<file path="config.mk">
export PLATFORM = ihp-sg13g2
export DESIGN_NAME = coin_acceptor
export DESIGN_NICKNAME = d
export VERILOG_FILES = /design/src/rtl/coin_acceptor_pkg.sv /design/src/rtl/coin_acceptor_debounce.sv /design/src/rtl/coin_acceptor.sv
export SDC_FILE = /design/constraint.sdc
export NUM_CORES = 1
export LEC_CHECK = 0
export ABC_AREA = 1
export BUFFER_PORTS_ARGS = -buffer_cell sg13g2_buf_2
export CORE_UTILIZATION = 30
export DETAILED_ROUTE_END_ITERATION = 8
export PLACE_DENSITY_LB_ADDON = 0.25
export REMOVE_ABC_BUFFERS = 1
export SKIP_CTS_REPAIR_TIMING = 1
export SYNTH_ARGS = -nofsm -noshare
export SYNTH_HDL_FRONTEND = slang
export SYNTH_SLANG_ARGS = --single-unit
export TNS_END_PERCENT = 1
</file>
<file path="constraint.sdc">
create_clock -name Clock -period 1.6 [get_ports Clock]
set_input_delay 0.32 -clock Clock [delete_from_list [all_inputs] [get_ports Clock]]
set_output_delay 0.32 -clock Clock [all_outputs]
set_load 0.005 [all_outputs]
</file>
<file path="src/rtl/coin_acceptor_pkg.sv">
// Shared definitions for the coin acceptor front end and the vending
// controller it feeds.
//   COIN1_VAL / COIN5_VAL : credit units carried by each coin type
//   MONEY_MAX             : controller credit ceiling, also the default
//                           depth of the pending-credit buffer
//   drain_state_t         : encoding of the Input_Money drain FSM
package coin_acceptor_pkg;

  localparam int COIN1_VAL = 1;
  localparam int COIN5_VAL = 5;
  localparam int MONEY_MAX = 16;

  typedef enum logic [1:0] {
    ST_IDLE  = 2'd0,
    ST_PULSE = 2'd1,
    ST_GAP   = 2'd2
  } drain_state_t;

endpackage

</file>
<file path="src/rtl/coin_acceptor_debounce.sv">
// coin_debounce: two-flop synchroniser, debounce counter and armed flag for
// one raw coin-slot sensor.
//   Clock, nReset : system clock, asynchronous active-low reset
//   coin_raw      : asynchronous sensor level, high while a coin passes
//   accept        : single-cycle pulse, valid in the cycle before the edge
//                   at which the debounce counter reaches DEBOUNCE
module coin_debounce #(
  parameter int DEBOUNCE = 3
) (
  input  logic Clock,
  input  logic nReset,
  input  logic coin_raw,
  output logic accept
);

  localparam logic [2:0] DB    = 3'(DEBOUNCE);
  localparam logic [2:0] DB_M1 = 3'(DEBOUNCE - 1);

  logic       sync1;
  logic       sync2;
  logic [2:0] cnt;
  logic       armed;

  // The counter value seen at an edge is the count of earlier high edges, so
  // the edge that makes it reach DEBOUNCE is the one where it equals DB-1.
  assign accept = armed && sync2 && (cnt == DB_M1);

  always_ff @(posedge Clock or negedge nReset) begin
    if (!nReset) begin
      sync1 <= 1'b0;
      sync2 <= 1'b0;
      cnt   <= 3'd0;
      armed <= 1'b0;
    end else begin
      sync1 <= coin_raw;
      sync2 <= sync1;
      if (!sync2) begin
        cnt   <= 3'd0;
        armed <= 1'b1;
      end else begin
        // Saturate so a coin stuck in the slot cannot wrap and re-accept.
        if (cnt != DB) cnt <= cnt + 3'd1;
        if (accept) armed <= 1'b0;
      end
    end
  end

endmodule

</file>
<file path="src/rtl/coin_acceptor.sv">
// coin_acceptor: debounces the 1-unit and 5-unit coin sensors, buffers the
// accepted credit and drains it to the vending controller one unit per
// Input_Money pulse.
//   Clock, nReset  : system clock, asynchronous active-low reset
//   Coin_1, Coin_5 : raw coin sensors
//   Hold           : controller cannot take credit now
//   Money_Full     : controller credit at maximum
//   Input_Money    : registered one-cycle pulse per credit unit
//   Reject         : registered one-cycle pulse when a coin is returned
//   Pending        : buffered credit, 0..MAX_PEND
//   dbg_state      : drain FSM state
// Handshake: a unit is transferred on every cycle Input_Money is high; the
// controller throttles only through Hold/Money_Full, which are sampled solely
// at launch points, so a pulse once issued is never withdrawn.
module coin_acceptor
  import coin_acceptor_pkg::*;
#(
  parameter int DEBOUNCE = 3,
  parameter int MAX_PEND = MONEY_MAX,
  parameter int GAP      = 1
) (
  input  logic         Clock,
  input  logic         nReset,
  input  logic         Coin_1,
  input  logic         Coin_5,
  input  logic         Hold,
  input  logic         Money_Full,
  output logic         Input_Money,
  output logic         Reject,
  output logic [4:0]   Pending,
  output drain_state_t dbg_state
);

  localparam logic [5:0] MAX6   = 6'(MAX_PEND);
  localparam logic [1:0] GAP_M1 = (GAP > 0) ? 2'(GAP - 1) : 2'd0;

  logic         acc1;
  logic         acc5;
  drain_state_t state, state_d;
  logic [1:0]   gap_cnt, gap_d;
  logic [4:0]   pending;
  logic         launch_point;
  logic         dec;
  logic [5:0]   sum;
  logic         rej;

  coin_debounce #(.DEBOUNCE(DEBOUNCE)) u_deb1 (
    .Clock    (Clock),
    .nReset   (nReset),
    .coin_raw (Coin_1),
    .accept   (acc1)
  );

  coin_debounce #(.DEBOUNCE(DEBOUNCE)) u_deb5 (
    .Clock    (Clock),
    .nReset   (nReset),
    .coin_raw (Coin_5),
    .accept   (acc5)
  );

  always_comb begin
    launch_point = 1'b0;
    dec          = 1'b0;
    sum          = 6'd0;
    rej          = 1'b0;
    state_d      = state;
    gap_d        = gap_cnt;

    // The last cycle of GAP (or of PULSE when GAP=0) doubles as a launch
    // point so the drain sustains one unit per GAP+1 cycles.
    case (state)
      ST_IDLE:  launch_point = 1'b1;
      ST_PULSE: launch_point = (GAP == 0);
      ST_GAP:   launch_point = (gap_cnt == 2'd0);
      default:  launch_point = 1'b0;
    endcase
    dec = launch_point && (pending != 5'd0) && !Hold && !Money_Full;

    // Accept against the post-drain value; 5-unit coin has priority.
    sum = {1'b0, pending} - 6'(dec);
    if (acc5) begin
      if (sum + 6'(COIN5_VAL) <= MAX6) sum = sum + 6'(COIN5_VAL);
      else                             rej = 1'b1;
    end
    if (acc1) begin
      if (sum + 6'(COIN1_VAL) <= MAX6) sum = sum + 6'(COIN1_VAL);
      else                             rej = 1'b1;
    end

    case (state)
      ST_IDLE: begin
        if (dec) state_d = ST_PULSE;
      end
      ST_PULSE: begin
        if (GAP > 0) begin
          state_d = ST_GAP;
          gap_d   = GAP_M1;
        end else begin
          state_d = dec ? ST_PULSE : ST_IDLE;
        end
      end
      ST_GAP: begin
        if (gap_cnt == 2'd0) state_d = dec ? ST_PULSE : ST_IDLE;
        else                 gap_d   = gap_cnt - 2'd1;
      end
      default: state_d = ST_IDLE;
    endcase
  end

  always_ff @(posedge Clock or negedge nReset) begin
    if (!nReset) begin
      state       <= ST_IDLE;
      gap_cnt     <= 2'd0;
      pending     <= 5'd0;
      Input_Money <= 1'b0;
      Reject      <= 1'b0;
    end else begin
      state       <= state_d;
      gap_cnt     <= gap_d;
      pending     <= sum[4:0];
      Input_Money <= dec;
      Reject      <= rej;
    end
  end

  assign Pending   = pending;
  assign dbg_state = state;

endmodule

</file>
# Word level (Yosys, flattened, before mapping)
# Cells that the tools add are included.
[op_classes]
n_eq_ne = 13
n_lt_le_gt_ge = 2
n_addsub = 6
n_reduce_logical = 15
mux = 23
[op_table]
columns = ["operator", "n"]
rows = [
  ["2-bit != test (second input constant)", 7],
  ["6-bit by 5-bit less-or-equal comparator with 1-bit output (second input constant)", 2],
  ["3-bit two-way mux", 4],
  ["6-bit two-way mux", 2],
  ["5-bit two-way mux", 2],
  ["1-bit two-way mux", 9],
  ["1-bit logical AND", 7],
  ["3-bit by 1-bit adder with 3-bit output (second input constant)", 2],
  ["6-bit by 1-bit adder with 6-bit output (second input constant)", 1],
  ["6-bit by 3-bit adder with 6-bit output (second input constant)", 1],
  ["3-bit by 2-bit == test with 1-bit output (second input constant)", 2],
  ["2-bit two-way mux", 3],
  ["3-bit by 2-bit != test with 1-bit output (second input constant)", 2],
  ["2-bit one-hot mux with 3 select lines", 1],
  ["5-bit by 1-bit subtractor with 6-bit output", 1],
  ["5-bit nonzero test", 1],
  ["2-bit logical NOT", 2],
  ["2-bit one-hot mux with 2 select lines", 1],
  ["2-bit AND reduction", 2],
  ["2-bit by 1-bit == test with 1-bit output (second input constant)", 1],
  ["2-bit == test (second input constant)", 1],
  ["1-bit logical NOT", 2],
  ["1-bit one-hot mux with 2 select lines", 1],
  ["2-bit nonzero test", 1],
  ["2-bit by 1-bit subtractor with 2-bit output (second input constant)", 1],
]
[totals]
wordCells = 72
reg_bits = 23
in_bits = 6

# Logic depth before layout (Yosys ltp)
# Gate-level depths: netlist of the first run.
[logic_depth]
ltp_word = 14
depth_mapped = 18

# By module
# A second synthesis of the first run with hierarchy kept.
[unflattened]
hier_cells = 134
hier_area_um2 = 2073.9
[modules_own_cells]
columns = ["module", "cells_per_inst", "seq_area_each_um2", "area_each_um2", "n_inst"]
rows = [
  ["coin_acceptor", 92, 538.9, 1210.2, 1],
  ["coin_debounce", 21, 293.9, 431.8, 2],
]

# Worst setup path after synthesis of the first run
# Ideal clock, no wire load.
[synth_timing]
kind = "in2reg"
startpoint = "input Hold"
endpoint = "register pending[3], in the netlist Pending[3]"
cell_stages = 13
setup_time_ns = 0.120
slack_ns = 0.034
arrival_ns = 1.446
n_path_buf = 0
cell_sequence = "nor2_2 > nand2_2 > nor2_2 > nand4_1 > or2_1 > nand2_2 > nand4_1 > xnor2_1 > nand2_1 > nor2_1 > nand2_1 > nand3_1 > nand2_1"
[synth_via]
elab_chain_len = 12
[synth_lines]
columns = ["item", "line", "rtl"]
rows = [
  ["from (decl)", "coin_acceptor.sv:26", "input logic Hold,"],
  ["1-bit logical NOT (*)", "coin_acceptor.sv:77", "dec = launch_point && (pending != 5'd0) && !Hold && !Money_Full;"],
  ["1-bit logical AND (*) (2 in series)", "coin_acceptor.sv:77", ""],
  ["5-bit by 1-bit subtractor with 6-bit output (*)", "coin_acceptor.sv:80", "sum = {1'b0, pending} - 6'(dec);"],
  ["6-bit by 3-bit adder with 6-bit output", "coin_acceptor.sv:82", "if (sum + 6'(COIN5_VAL) <= MAX6) sum = sum + 6'(COIN5_VAL);"],
  ["6-bit by 5-bit less-or-equal comparator with 1-bit output", "coin_acceptor.sv:82", ""],
  ["6-bit two-way mux", "coin_acceptor.sv:82", ""],
  ["6-bit two-way mux (*)", "coin_acceptor.sv:81", "if (acc5) begin"],
  ["6-bit by 1-bit adder with 6-bit output", "coin_acceptor.sv:86", "if (sum + 6'(COIN1_VAL) <= MAX6) sum = sum + 6'(COIN1_VAL);"],
  ["6-bit by 5-bit less-or-equal comparator with 1-bit output", "coin_acceptor.sv:86", ""],
  ["5-bit two-way mux", "coin_acceptor.sv:86", ""],
  ["5-bit two-way mux (*)", "coin_acceptor.sv:85", "if (acc1) begin"],
  ["via sum[3]", "coin_acceptor.sv:44", "logic [5:0] sum;"],
  ["to (signal assigned)", "coin_acceptor.sv:120", "pending <= sum[4:0];"],
  ["to (decl)", "coin_acceptor.sv:41", "logic [4:0] pending;"],
]
# The timed path passes the listed nets; every way through them passes the cells marked *.
# A chain may end at the register's enable or synchronous reset.

# Final worst setup path of the first run
[layout_timing]
startpoint = "register gap_cnt[1]"
endpoint = "register pending[3], in the netlist Pending[3]"
[layout_via]
elab_chain_len = 14
[layout_lines]
columns = ["item", "line", "rtl"]
rows = [
  ["from (decl)", "coin_acceptor.sv:40", "logic [1:0] gap_cnt, gap_d;"],
  ["from (signal assigned)", "coin_acceptor.sv:119", "gap_cnt <= gap_d;"],
  ["2-bit logical NOT (*)", "coin_acceptor.sv:74", "ST_GAP: launch_point = (gap_cnt == 2'd0);"],
  ["1-bit one-hot mux with 2 select lines (*)", "coin_acceptor.sv:71", "case (state)"],
  ["1-bit logical AND (*) (3 in series)", "coin_acceptor.sv:77", ""],
  ["5-bit by 1-bit subtractor with 6-bit output (*)", "coin_acceptor.sv:80", ""],
  ["6-bit by 3-bit adder with 6-bit output", "coin_acceptor.sv:82", ""],
  ["6-bit by 5-bit less-or-equal comparator with 1-bit output", "coin_acceptor.sv:82", ""],
  ["6-bit two-way mux", "coin_acceptor.sv:82", ""],
  ["6-bit two-way mux (*)", "coin_acceptor.sv:81", ""],
  ["6-bit by 1-bit adder with 6-bit output", "coin_acceptor.sv:86", ""],
  ["6-bit by 5-bit less-or-equal comparator with 1-bit output", "coin_acceptor.sv:86", ""],
  ["5-bit two-way mux", "coin_acceptor.sv:86", ""],
  ["5-bit two-way mux (*)", "coin_acceptor.sv:85", ""],
  ["via sum[3]", "coin_acceptor.sv:44", ""],
]
# Marked as above.

==> flow_summary.ini, run 1 <==
[worst_setup_path]
crit_type = register to register
startpoint_type = register
rrSetupSlack_ns = 0.005
crit_required_ns = 1.67
crit_path_max_fanout = 6
end_kind = register
worstPathArrival_ns = 1.67

[pwr]
vdd_drop_max_v = 0.00353
p_leak_nw = 261
p_per_area_nw_per_um2 = 680
p_total_mw = 1.77

[cts]
clockBufferDepth = 2
clock_latency_ns = 0.19
cts_root_buffer = buf_4
cts_max_level = 2
cts_sinks = 23
numCtsBuffers = 5
tritoncts = done
path_clk_slew_ns = 0.04

[yosys]
syn_avg_cell_area_sq_um = 15.8
synth_area_sq_um = 2120
synth_top_area_cell = dfrbpq_1
synth_compound_area_share_pct = 7.71
synth.ff_latch_count = 23
synth_comb_area_leader = simple AND/OR/NAND/NOR gates
synthCells = 134
yosys-top-cells-area = dfrbpq_1, nand2_1, nand2_2
synthSimpleGateAreaFrac_pct = 29.4
synthXorXnorAreaFrac_pct = 3.42
synthMuxAreaShare_pct = 0
yosys-top-cells-count = dfrbpq_1, inv_1, nand2_1
synth_seq_area_share_pct = 53.2
yosysTopAreaCellShare_pct = 53.2
synth_most_common_cell = dfrbpq_1
ys_types = 20
yosysWarningCount = 1
synthFlopType = dfrbpq_1

[placement]
place_hpwl_mm = 2.99
place.gp.congestion = 0.436
io_buffers = 14

[grt]
antenna_found_initial = 0
grt_overflow = 0
grt_pass1_wl_mm = 6.13
grt_pass1_vias = 1017
grt_usage_pct = 3.89
grt_max_degree = 9

[timing]
setup_tns_ns = 0
rsz0062_at_grt = yes
finalCriticalPeriod_ns = 1.60
post-route-period-util_pct = 99.7
fin_skew_ns = 0.00169
setup_viol = 0
slew_violations = 0
max-slew-margin-rel_pct = 91.2
drv_fanout = 0
worst_pin_slew_ns = 0.220
finalHoldViolCount = 0
timing.fmax_ghz = 0.627

[die]
initial_core_util_pct = 32.0
io_pins = 15
die_h_microns = 119
die_w_microns = 119
core_area_sq_um = 6630
row_count = 21
dieArea_sq_um = 14200
tap-cell-count = 0

[layout]
drive_gt1_share_pct = 26.3
area_growth_pct = 22.9
finish.utilization_pct = 39.3
nets = 197
antenna_cells = 0

[routing]
via_per_inst = 5.21
wl_mm = 3.58
drt_iter0_markers = 15
dr.pass1.iters = 4
wl_per_cell_microns = 18.8
ant_nets = 0
drc = 0
via_count = 990

[outcome]
status = finished, final reports clean

[worst_hold_path]
hold_class = register to register

[run]
cap_violations = 0
flip-flops by register name (all words and copies together), names as in the netlist:
register and flops:
Reject 1, u_deb5.cnt 3, gap_cnt 2, Input_Money 1, u_deb1.sync2 1, u_deb1.armed 1
u_deb1.cnt 3, Pending 5, u_deb5.sync2 1, u_deb1.sync1 1, u_deb5.sync1 1, u_deb5.armed 1
dbg_state 2
per-stage QoR:
step / std cells / hold slack, ns / setup WS, ns / cell area, sq um
CTS: 181 / 0.197 / -0.0915 / 2520
finish: 190 / 0.197 / 0.00485 / 2610
global placement: 175 / 0.185 / -0.181 / 2440
global route: 190 / 0.203 / -0.167 / 2610
floorplan: 134 / 0.184 / 0.0344 / 2120
detailed placement: 175 / 0.185 / -0.257 / 2440
routing by layer:
metal   vias to the layer above  track usage [%]  routed length, microns  part of all wire, %
Metal1                      564                -                       -                    -
Metal2                      414             10.9                    2190                   61
Metal4                        0                0                      61                  1.7
Metal5                        -                0                       0                    0
Metal3                       12             5.36                    1330                   37
final timing paths:
kind	startpoint	cells past startpoint	endpoint
max	gap_cnt[1]$_DFFE_PN0P_	15	Pending[3]$_DFF_PN0_
min	u_deb1.sync1$_DFF_PN0_	0	u_deb1.sync2$_DFF_PN0_
max reg2reg	gap_cnt[1]$_DFFE_PN0P_	15	Pending[3]$_DFF_PN0_
min reg2reg	u_deb1.sync1$_DFF_PN0_	0	u_deb1.sync2$_DFF_PN0_
max in group asynchronous	nReset	2	u_deb1.sync2$_DFF_PN0_
min in group asynchronous	nReset	1	Input_Money$_DFF_PN0_
kinds of logic (layout without fill, tap and decap cells):
kind of cell | count (synthesis) | after routing
flip-flops | 23 | 23
AND/OR/NAND/NOR | 65 | 65
XOR/XNOR | 5 | 5
AO/OA/AOI/OAI | 18 | 18
buffers and inverters | 23 | 79
cell usage in the layout (no fill, tap or decap):
master,n
nor2_1,7
buf_1,34
or2_1,1
nor2_2,6
inv_2,2
buf_2,16
inv_4,1
buf_4,5
inv_1,21
and3_1,1
a21oi_2,1
xnor2_1,5
nand2_2,14
a21oi_1,9
nand2b_2,1
and2_1,1
nand4_1,6
dfrbpq_1,21
nand3_1,7
nand2_1,16
o21ai_1,8
nor2b_1,1
dfrbpq_2,2
nor4_2,2
nand2b_1,2
final cells by class:
type	count	area (sq um)
fillers	434	4020
multi-input cells	88	871
repair buffers	50	392
clock inverters	1	5.44
clock buffers	5	72.6
inverters	23	134
flip-flops and latches	23	1130
where the power goes:
group | total [mW] | switching [mW] | internal [mW]
clock network | 0.234 | 0.117 | 0.117
registers | 0.956 | 0.0491 | 0.907
logic | 0.581 | 0.321 | 0.260
total | 1.77 | 0.487 | 1.28
worst max-delay path: stages (launching register included):
cell and delay [ns]:
dfrbpq_2 0.19, nor2_2 0.08, nor2_2 0.06, nor2_2 0.11
nand4_1 0.11, buf_2 0.11, or2_1 0.13, nand2_2 0.06
nand4_1 0.11, buf_2 0.11, xnor2_1 0.10, nand2_1 0.07
nor2_1 0.07, nand2_1 0.08, nand3_1 0.06, nand2_1 0.04
Note: power is estimated with default switching activity, not from simulation.
==> inputs of run 2 (changes only) <==
- CORE_UTILIZATION: 30 -> 49
==> run 2 against run 1 <==
  * The flow now finishes with violations (negative setup slack)
  * Sequential share of layout area grew 0.58 points
  * Via count is 1.2% higher
  * Final cell count unchanged
  * Utilization is 22 points higher
  * Clock power fell by 25%
  * Fmax fell by 3.1%
==> flow_summary.ini, run 2 (synthesis gave the netlist of run 1 again) <==
[die]
die_h_microns = 101
dieArea_sq_um = 10200
initial_core_util_pct = 50.5
core_area_sq_um = 4190
tap-cell-count = 0
io_pins = 15
die_w_microns = 101
row_count = 17

[worst_setup_path]
cp_slowest_cell = dfrbpq_2
worstReg2RegEnd = Pending[3]$_DFF_PN0_
path_cells = nor2_2 > nor2_2 > nor2_2 > buf_1 > nand4_1 > or2_1 > nand2_2 > nand3_1 > nand2_2 > nand2_2 > nand2_2 > nand2_2 > nor2_2 > nand2_2 > nand2b_2 > nand3_1 > nand2_1
crit_required_ns = 1.67
crit_buf_inv = 1
startpoint_type = register
slowest_delay_ns = 0.21
crit_type = register to register
worstReg2RegStart = gap_cnt[0]$_DFFE_PN0P_
end_kind = register
crit_family = simple AND/OR/NAND/NOR gates
worstPathArrival_ns = 1.72
timing.critical_path.to = Pending[3]$_DFF_PN0_
crit_path_max_fanout = 4
crit_start = gap_cnt[0]$_DFFE_PN0P_
rrSetupSlack_ns = -0.05
cpMostUsedCell = nand2_2
worst-path-stages = 17
reg2reg_depth = 17

[routing]
metal4_length_microns = 103
wl_per_cell_microns = 19.2
wl_mm = 3.64
via_per_inst = 5.27
drc = 0
via_count = 1002
dr_wl_metal3_mm = 1.26
drt_iter0_markers = 76
wl_metal2_mm = 2.28
ant_nets = 0
dr.pass1.iters = 4

[grt]
grt_use_metal3_pct = 6.57
top_usage_layer = Metal2
antenna_found_initial = 0
grt_pass1_wl_mm = 5.61
grt_overflow = 0
grt_pass1_vias = 979
grt_max_degree = 8
grtUsagemetal2_pct = 15.2
grt_use_metal4_pct = 0
grt_usage_pct = 5.17

[layout]
finish.utilization_pct = 61.3
antenna_cells = 0
area_growth_pct = 21.3
fill_cells = 228
mostFrequentLayoutCell = buf_1
mostFrequentLayoutCells = buf_1, dfrbpq_1, inv_1
multi_input_area_sq_um = 865
regArea_sq_um = 1130
instances_no_fill = 190
drive_gt1_share_pct = 25.3
largest_reg_flops = 5
nets = 197

[pwr]
p_sw_share_pct = 28.6
vdd_drop_max_v = 0.00958
p_per_area_nw_per_um2 = 667
power_switching_mw = 0.491
p_int_mw = 1.22
clockPowerShare_pct = 10.3
p_total_mw = 1.71
seq_power_share_pct = 56.4
p_leak_nw = 113
combPwrFrac_pct = 33.3

[timing]
post-route-period-util_pct = 103
fin_skew_ns = 0.00964
setup_tns_ns = -0.0455
finalCriticalPeriod_ns = 1.65
finalWorstSetupSlack_ns = -0.0455
worst_pin_slew_ns = 0.257
finalHoldViolCount = 0
slew_violations = 0
setup_viol = 1
rsz0062_at_grt = yes
drv_fanout = 0
max-slew-margin-rel_pct = 89.8
timing.fmax_ghz = 0.608

[cts]
cts_root_buffer = buf_2
cts_max_level = 2
tritoncts = done
numCtsBuffers = 5
cts_sinks = 23
clock_latency_ns = 0.19
clockBufferDepth = 2
path_clk_slew_ns = 0.06

[run]
cap_violations = 0

[placement]
io_buffers = 14
dp_cells = 171
place_hpwl_mm = 2.76
place.gp.congestion = 0.436

[outcome]
status = complete, but fails checks
violations = negative setup slack

[worst_hold_path]
hold_class = register to register
==> run 2: cell count changes in the layout (fill, tap and decap cells not counted) <==
cell	change
buf_2	+4
buf_1	+1
a21oi_2	-1
a21oi_1	+1
buf_4	-5
==> run 2: per-stage QoR <==
stage,cell area (sq um),setup slack [ns],hold WS [ns]
floorplan,2120,0.0344,0.184
finish,2570,-0.0455,0.203
global route,2570,-0.225,0.177
detailed placement,2410,-0.202,0.188
global placement,2410,-0.170,0.184
CTS,2460,-0.0280,0.204
==> run 2: metal layers <==
metal | up-vias | part of all wire, %
Metal4 | 0 | 2.8
Metal2 | 428 | 63
Metal5 | - | 0
Metal1 | 560 | -
Metal3 | 14 | 35
==> run 2: worst min-delay path by stage <==
stage / from / end / slack (ns) / cells after the start
2_1_floorplan: u_deb1.sync1$_DFF_PN0_ / u_deb1.sync2$_DFF_PN0_ / 0.18 / 0
3_3_place_gp: u_deb1.sync1$_DFF_PN0_ / u_deb1.sync2$_DFF_PN0_ / 0.18 / 0
3_5_place_dp: u_deb1.sync1$_DFF_PN0_ / u_deb1.sync2$_DFF_PN0_ / 0.19 / 0
4_1_cts: Coin_5 / u_deb5.sync1$_DFF_PN0_ / 0.20 / 1
5_1_grt: Coin_5 / u_deb5.sync1$_DFF_PN0_ / 0.18 / 1
6_report: u_deb1.sync1$_DFF_PN0_ / u_deb1.sync2$_DFF_PN0_ / 0.20 / 0
==> run 2: layout make-up <==
type,instances,area share (%)
Clock buffer,5,1.76
Clock inverter,1,0.212
Inverter,23,5.22
Multi-Input combinational cell,88,33.7
Sequential cell,23,44.0
Timing Repair Buffer,50,15.2
==> run 2: power groups by stage <==
stage | clock, mW | sequential (mW) | combinational, mW
finish | 0.176 | 0.967 | 0.570
CTS | 0.183 | 0.962 | 0.524
global placement | 0 | 0.971 | 0.499
floorplan | 0 | 0.965 | 0.308
global route | 0.202 | 0.975 | 0.648
detailed placement | 0 | 0.976 | 0.521
==> inputs of run 3 (changes only) <==
- CTS_BUF_LIST: unset -> sg13g2_buf_8 sg13g2_buf_16
==> run 3 against run 2 <==
  * The run still ends with negative setup slack unresolved
  * Global-route usage up 0.12 points
  * Combinational power up 0.7%
  * Routed wire length increased by 1.2%
  * Utilization up 2.3 points
  * Clock power up 110%
  * Sequential share of layout area down 1.8 points
  * Die area is the same
  * Via count increased by 3.1%
  * Count of clock-buffer cells in the layout is the same
  * Critical path depth is the same
  * Critical path type is now input pin to register
  * Largest cell class unchanged
==> flow_summary.ini, run 3 (synthesis gave the netlist of run 1 again) <==
[timing]
finalHoldViolCount = 0
rsz0062_at_grt = yes
max-slew-margin-rel_pct = 90.0
finalWorstSetupSlack_ns = -0.153
worst_pin_slew_ns = 0.251
timing.fmax_ghz = 0.571
slew_violations = 0
setup_viol = 5
drv_fanout = 0
finalCriticalPeriod_ns = 1.75
post-route-period-util_pct = 110
fin_skew_ns = 0.00127

[cts]
cts_root_buffer = buf_8
cts_max_level = 2
clock_latency_ns = 0.14
cts_sinks = 23
numCtsBuffers = 5
path_clk_slew_ns = 0.03
clockBufferDepth = 2
tritoncts = done

[die]
dieArea_sq_um = 10200
initial_core_util_pct = 50.5
die_w_microns = 101
io_pins = 15
tap-cell-count = 0
die_h_microns = 101
core_area_sq_um = 4190
row_count = 17

[routing]
via_per_inst = 5.49
dr.pass1.iters = 4
ant_nets = 0
drt_iter0_markers = 87
wl_mm = 3.69
via_count = 1033
wl_per_cell_microns = 19.6
metal4_length_microns = 178
wl_metal2_mm = 2.29
dr.max_layer_used = Metal4
drc = 0
dr_wl_metal3_mm = 1.22

[grt]
grt_pass1_wl_mm = 5.63
grt_max_degree = 8
antenna_found_initial = 0
grt_overflow = 0
grt_usage_pct = 5.29
grt_pass1_vias = 979

[run]
cap_violations = 0

[worst_hold_path]
worstHoldStart = u_deb1.sync1$_DFF_PN0_
hold_depth = 0
min_to = u_deb1.sync2$_DFF_PN0_
hold_class = register to register

[placement]
place.gp.congestion = 0.436
dp_cells = 171
io_buffers = 14
place_area_sq_um = 2410
place_hpwl_mm = 2.76

[pwr]
p_leak_nw = 113
seq_power_share_pct = 50.9
p_per_area_nw_per_um2 = 716
vdd_drop_max_v = 0.00929
power_switching_mw = 0.512
p_total_mw = 1.91
p_sw_share_pct = 26.8
p_int_mw = 1.40
combPwrFrac_pct = 30.0
clockPowerShare_pct = 19.1

[layout]
largest_reg_flops = 5
fill_cells = 208
instances_no_fill = 188
drive_gt1_share_pct = 25.5
mostFrequentLayoutCell = buf_1
final_cell_area_sq_um = 2670
area_growth_pct = 25.9
mostFrequentLayoutCells = buf_1, dfrbpq_1, inv_1
nets = 195
antenna_cells = 0

[worst_setup_path]
startpoint_type = input pin
worstReg2RegEnd = Pending[3]$_DFF_PN0_
worstReg2RegStart = gap_cnt[0]$_DFFE_PN0P_
reg2reg_depth = 16
crit_type = input pin to register
worstPathArrival_ns = 1.78
rrSetupSlack_ns = -0.13
end_kind = register
crit_required_ns = 1.62
crit_path_max_fanout = 5

[outcome]
status = complete, but fails checks
violations = negative setup slack
## run 3: cell types whose count changed in the layout (fill, tap and decap cells not counted)
cell,previous run,this run
buf_1,35,33
buf_16,0,1
buf_8,0,5
dfrbpq_1,21,23
nor2_1,7,5
nor2_2,6,8
dfrbpq_2,2,0
buf_2,20,14
## run 3: power by group through the flow
stage	sequential [mW]	combinational [mW]	clock, mW
4_1_cts	0.970	0.526	0.373
3_5_place_dp	0.976	0.521	0
6_report	0.973	0.574	0.364
3_3_place_gp	0.971	0.499	0
2_1_floorplan	0.965	0.308	0
5_1_grt	0.981	0.647	0.391
## run 3: how the worst max path moves through the flow
stage | from | slack, ns | cells past startpoint | to
after floorplan | Hold | 0.03 | 13 | Pending[3]$_DFF_PN0_
after global placement | Hold | -0.17 | 14 | Pending[3]$_DFF_PN0_
after detailed placement | Hold | -0.20 | 14 | Pending[3]$_DFF_PN0_
after CTS | Hold | -0.05 | 14 | Pending[3]$_DFF_PN0_
after global routing | Money_Full | -0.29 | 17 | Pending[3]$_DFF_PN0_
final | Money_Full | -0.15 | 17 | Pending[3]$_DFF_PN0_
## run 3: metrics by stage
stage          hold slack [ns]  TNS (ns)  utilization (%)  setup slack (ns)
3_3_place_gp             0.184    -0.474             57.5            -0.170
2_1_floorplan            0.184         0                -            0.0344
6_report                 0.194    -0.436             63.6            -0.153
4_1_cts                  0.196   -0.0635             60.5           -0.0543
5_1_grt                  0.202     -1.29             63.6            -0.293
3_5_place_dp             0.188    -0.631             57.5            -0.202
## run 3: critical path: stages
cell and delay (ns):
buf_16 0.06, nor2_2 0.05, nand2_2 0.05, nor2_2 0.11
buf_1 0.12, nand4_1 0.14, nand3_1 0.12, nand2_1 0.10
nand2_2 0.05, nand4_1 0.13, buf_2 0.12, xnor2_1 0.10
nand2_1 0.08, nor2_2 0.06, nand2_2 0.06, nand3_1 0.05
nand2_1 0.05
## run 3: layer usage
| metal | global-route usage (%) | up-vias |
|---|---|---|
| Metal1 | - | 559 |
| Metal2 | 15.7 | 438 |
| Metal3 | 6.49 | 36 |
| Metal4 | 0.199 | 0 |
| Metal5 | 0 | - |
## run 3: final cells by class
class,count,area (sq um),area share [%]
clock inverters,1,5.44,0.204
multi-input cells,88,873,32.7
clock buffers,5,118,4.42
flip-flops and latches,23,1130,42.2
repair buffers,48,412,15.4
inverters,23,134,5.03
